$ cat src/rtl/prog_loader.sv
// prog_loader: byte-stream program loader for the CPU instruction memory.
// Receives LEN_LO, LEN_HI, 4*N little-endian payload bytes and an XOR
// checksum, writes each assembled word through the memory write port and
// holds the CPU in reset until a complete, checksum-correct image is loaded.
//
// Ports:
//   clk        system clock, rising edge
//   reset_n    asynchronous active-low reset
//   start      one-cycle pulse, begins a load from IDLE, DONE or ERR
//   in_valid   byte present on in_data
//   in_data    stream byte
//   in_ready   loader accepts in_data this cycle
//   wren       instruction-memory write enable (one-cycle pulse)
//   wraddress  instruction-memory word address (holds between writes)
//   data       instruction word (holds between writes)
//   cpu_reset  active-high CPU reset, held while loading or after an error
//   busy       load in progress
//   done       last load succeeded
//   err        last load failed
module prog_loader #(
  parameter int unsigned ADDR_W = 8,
  parameter int unsigned DEPTH  = 256
) (
  input  logic              clk,
  input  logic              reset_n,
  input  logic              start,
  input  logic              in_valid,
  input  logic [7:0]        in_data,
  output logic              in_ready,
  output logic              wren,
  output logic [ADDR_W-1:0] wraddress,
  output logic [31:0]       data,
  output logic              cpu_reset,
  output logic              busy,
  output logic              done,
  output logic              err
);

  localparam logic [2:0] S_IDLE   = 3'd0;
  localparam logic [2:0] S_LEN_LO = 3'd1;
  localparam logic [2:0] S_LEN_HI = 3'd2;
  localparam logic [2:0] S_DATA   = 3'd3;
  localparam logic [2:0] S_CHECK  = 3'd4;
  localparam logic [2:0] S_DONE   = 3'd5;
  localparam logic [2:0] S_ERR    = 3'd6;

  logic [2:0]        state;
  logic [7:0]        len_lo;
  logic [15:0]       remain;     // words still to be written
  logic [ADDR_W-1:0] addr;       // index of the next word to write
  logic [1:0]        byte_cnt;
  logic [23:0]       shreg;      // first three bytes of the current word
  logic [7:0]        chk;
  logic              accept;
  logic [15:0]       len_word;
  logic              len_bad;

  // Pure state decode: in_ready never depends on in_valid.
  assign busy     = (state == S_LEN_LO) || (state == S_LEN_HI) ||
                    (state == S_DATA)   || (state == S_CHECK);
  assign in_ready = busy;
  assign accept   = in_valid && in_ready;

  assign len_word = {in_data, len_lo};
  assign len_bad  = (len_word == 16'd0) || (32'(len_word) > DEPTH);

  always_ff @(posedge clk or negedge reset_n) begin
    if (!reset_n) begin
      state     <= S_IDLE;
      len_lo    <= '0;
      remain    <= '0;
      addr      <= '0;
      byte_cnt  <= '0;
      shreg     <= '0;
      chk       <= '0;
      wren      <= 1'b0;
      wraddress <= '0;
      data      <= '0;
      cpu_reset <= 1'b0;
      done      <= 1'b0;
      err       <= 1'b0;
    end else begin
      wren <= 1'b0;
      case (state)
        S_IDLE, S_DONE, S_ERR: begin
          if (start) begin
            state     <= S_LEN_LO;
            done      <= 1'b0;
            err       <= 1'b0;
            cpu_reset <= 1'b1;
            addr      <= '0;
            chk       <= '0;
            byte_cnt  <= '0;
          end
        end
        S_LEN_LO: begin
          if (accept) begin
            len_lo <= in_data;
            state  <= S_LEN_HI;
          end
        end
        S_LEN_HI: begin
          if (accept) begin
            if (len_bad) begin
              state <= S_ERR;
              err   <= 1'b1;
            end else begin
              remain <= len_word;
              state  <= S_DATA;
            end
          end
        end
        S_DATA: begin
          if (accept) begin
            chk      <= chk ^ in_data;
            shreg    <= {in_data, shreg[23:8]};
            byte_cnt <= byte_cnt + 2'd1;
            if (byte_cnt == 2'd3) begin
              wren      <= 1'b1;
              wraddress <= addr;
              data      <= {in_data, shreg};
              addr      <= addr + 1'b1;
              remain    <= remain - 16'd1;
              if (remain == 16'd1) state <= S_CHECK;
            end
          end
        end
        S_CHECK: begin
          if (accept) begin
            if (chk == in_data) begin
              state     <= S_DONE;
              done      <= 1'b1;
              cpu_reset <= 1'b0;
            end else begin
              state <= S_ERR;
              err   <= 1'b1;
            end
          end
        end
        default: state <= S_IDLE;
      endcase
    end
  end

endmodule

$ cat config.mk
export PLATFORM = ihp-sg13g2
export DESIGN_NAME = prog_loader
export DESIGN_NICKNAME = d
export VERILOG_FILES = /design/src/rtl/prog_loader.sv
export SDC_FILE = /design/constraint.sdc
export NUM_CORES = 1
export LEC_CHECK = 0
export ABC_AREA = 1
export BUFFER_PORTS_ARGS = -buffer_cell sg13g2_buf_2
export CORE_UTILIZATION = 45
export CTS_CLUSTER_DIAMETER = 80
export DETAILED_ROUTE_END_ITERATION = 16
export PLACE_DENSITY = 0.66
export SLEW_MARGIN = 20
export SYNTH_ARGS = -nofsm -noshare
export SYNTH_HDL_FRONTEND = slang
export SYNTH_SLANG_ARGS = --single-unit
$ cat constraint.sdc
create_clock -name clk -period 1.25 [get_ports clk]
set_input_delay 0.25 -clock clk [delete_from_list [all_inputs] [get_ports clk]]
set_output_delay 0.25 -clock clk [all_outputs]
set_load 0.01 [all_outputs]
==> impl_results.md <==
- Die area: 0.0327 sq mm
- Max-cap violation count: 0
- Post-synthesis cell type count: 27
- Max-slew violations: 0
- Fmax: 0.809 GHz
- Final Setup Violations: 0
- # Taps: 0
- Final hold violation count: 0
- Uppermost routed layer: Metal4
- Min Tclk post-route: 1240 ps
- Die Y: 181 um
- Final weighted congestion in routability-driven placement: 0.495
- Start-to-end type of the worst setup path: reg -> out
- Worst EP required: 1000 ps
- Largest net degree at the start of global routing: 17
- Largest area contributor in the netlist: dfrbpq_1
- Post-synthesis instance area: 0.00956 sq mm
- Number of antenna violations at the first check in global routing: 0
- Placed wire-length estimate: 13.4 mm
- Layout Area Growth over Synthesis: 31.4%
- Clock skew after layout: 14.1 ps
- Nets: 792
- Post-Route Setup TNS: 0 ps
- Die W: 181 um
- Critical Path Fanout Max: 5
- Mean instance size in the synthesized netlist: 15.9 sq um
- Initial DRT Pass Iterations: 4
- Global-route wire length before repair: 29.7 mm
- IO Count: 58
- Count of standard-cell rows: 38
- Number of synthesized register bits: 113
- Fin Hold WS: 82.1 ps
- Leakage power figure: 0.624 uW
- Critical Path AT: 990 ps
- Metal4 Routed Length: 510 um
- Type of origin of the critical path: register
- Wire per inst: 23.3 um
- Unrepaired setup endpoints after global routing: yes
- Max-fanout violation count: 1
- TritonCTS Buffers: 49
- TritonCTS clock tree: built
- Total wire length: 18.5 mm
- Drt via density: 5.61
- Via count of the first global-routing pass: 4622
- Worst min-delay path category: in -> reg
- Normalized max-slew margin: 89.1%
- Nature of the critical path endpoint: primary output
- Number of inserted diodes: 0
- Total power divided by cell area: 1320 mW/mm^2
- Routed vias: 4447
- Instance count of the mapped netlist: 600
- Core Area: 0.0209 sq mm
- R2R Path Start: state[0]
- Violations in the final reports: fanout limit
- Sinks on the clock net: 113
- Share of post-route cells with drive strength above 1: 23.2%
- GRT overflow: 0
- Slew of the pin with the lowest slew margin: 273 ps
- Top-area cell type share of the netlist area: 57.9%
- GRT Resource Usage Total: 7.77%
- Final cycle utilization of the critical path: 98.9%
- H-tree lvl count: 5
- Initial standard-cell utilization of the core: 45.8%
- Start point of the critical path: state[2]
- Post-route antenna net violation count: 0
- Peak ir drop on the vdd network: 14.0 mV
- Buffers from clock root to sink, at most: 3
- Detailed router's first-iteration violation count: 240
- Status: finished, violations left
- DRC violation count after routing: 0
- Port buffer count: 57
- Warnings, synthesis: 1
- Clock root buffer master: buf_8
- Net Count, Synth: 612
- Top post-synthesis cells by area: dfrbpq_1 (58%), nand2_1 (8.5%), o21ai_1 (6.0%)
- Latest clock arrival within the worst-skew pair: 370 ps
- Total Metal3 wirelength after detailed routing: 7.78 mm
- Hold path startpoint: in_data[5]
- Clock edge transition at the registers on the reported setup and hold paths: 20 ps
- Routed Metal2 length: 10.2 mm
- Seq/Total Area, Yosys: 57.9%
[per-layer routing]
metal / track usage [%] / vias up
Metal1: - / 2389
Metal3: 11.9 / 82
Metal5: 0 / -
Metal4: 0.0137 / 0
Metal2: 20.1 / 1976
[repair_timing]
| item | 4_1_cts | 5_1_grt |
|---|---|---|
| hold endpoints to repair | 0 | 0 |
| gates cloned | 0 | 0 |
| setup buffers | 5 | 7 |
| endpoints found under the setup margin | 4 | 79 |
| pin swaps | 2 | 8 |
| gates resized for setup | 16 | 52 |
| hold buffers | 0 | 0 |
[metrics by stage]
stage | util [%] | cell area, sq um | power, uW | cells | setup WS (ps)
2_1_floorplan | - | 9560 | 9660 | 600 | 107
3_3_place_gp | 50.2 | 10500 | 10900 | 717 | 0.0894
3_5_place_dp | 50.2 | 10500 | 11100 | 717 | -10.1
4_1_cts | 58.3 | 12200 | 16500 | 786 | -20.1
5_1_grt | 60.1 | 12600 | 17500 | 793 | -53.8
6_report | 60.1 | 12600 | 16600 | 793 | 13.3
[cells by family after synthesis]
group / count (synthesis) / share of synthesized area, %
XOR/XNOR: 13 / 1.97
buffers and inverters: 100 / 7.27
multiplexers: 4 / 0.759
AND/OR/NAND/NOR: 244 / 20.0
flip-flops: 113 / 57.9
AO/OA/AOI/OAI: 126 / 12.1
[flip-flops by register name, summed over array words and instances, names as in the netlist]
signal	flops
len_lo	8
data	32
addr	8
byte_cnt	2
done	1
state	3
wren	1
remain	16
chk	8
wraddress	8
shreg	24
err	1
cpu_reset	1
[synth_stat cells, drive strengths merged]
| cell type | count |
|---|---|
| nand2b | 9 |
| a22oi | 4 |
| buf | 24 |
| nor2 | 80 |
| xor2 | 5 |
| a21oi | 58 |
| nand2 | 118 |
| xnor2 | 8 |
| nor3 | 4 |
| nand3 | 15 |
| inv | 76 |
| a21o | 1 |
| o21ai | 63 |
| mux2 | 4 |
| nor4 | 3 |
| and2 | 5 |
| nor2b | 6 |
| dfrbpq | 113 |
| nand4 | 4 |
[cell usage in the layout, fill, tap and decap left out, drive strengths merged]
cell type / netlist / routed
nand2b: 9 / 9
o21ai: 63 / 63
xor2: 5 / 5
buf: 24 / 202
dfrbpq: 113 / 113
and2: 5 / 5
nor4: 3 / 3
nor2: 80 / 80
nor3: 4 / 4
mux2: 4 / 4
nand4: 4 / 4
a22oi: 4 / 4
inv: 76 / 91
xnor2: 8 / 8
a21o: 1 / 1
nand3: 15 / 15
nand2: 118 / 118
a21oi: 58 / 58
nor2b: 6 / 6
[worst paths after layout]
kind | to | slack (ps) | cells past startpoint
max in group asynchronous | shreg[5] | 690 | 3
worst min-delay path | shreg[21] | 80 | 3
min in group asynchronous | remain[14] | 140 | 1
worst max-delay path | in_ready | 10 | 6
worst max register to register | byte_cnt[1] | 40 | 11
worst min register to register | shreg[0] | 270 | 2
[where the power goes]
part           switching [uW]  internal, uW  total (uW)
sequential                554          7030        7580
combinational            2120          1610        3730
clock                    1480          3820        5300
total                    4150         12500       16600
[area by class of cell]
| type | count | area, sq um |
|---|---|---|
| fill | 1078 | 8330 |
| sequential | 113 | 5540 |
| multi-input combinational | 387 | 3380 |
| timing repair buffer | 153 | 1590 |
| clock buffer | 49 | 1500 |
| inverter | 76 | 448 |
| clock inverter | 15 | 81.6 |
[worst max-delay path: stages, from the launching register on]
cell	delay [ps]
dfrbpq_2	200
buf_8	90
inv_8	30
nor3_2	120
nor2_2	70
nand2_2	40
buf_2	80
(Power assumes the default switching activity.)
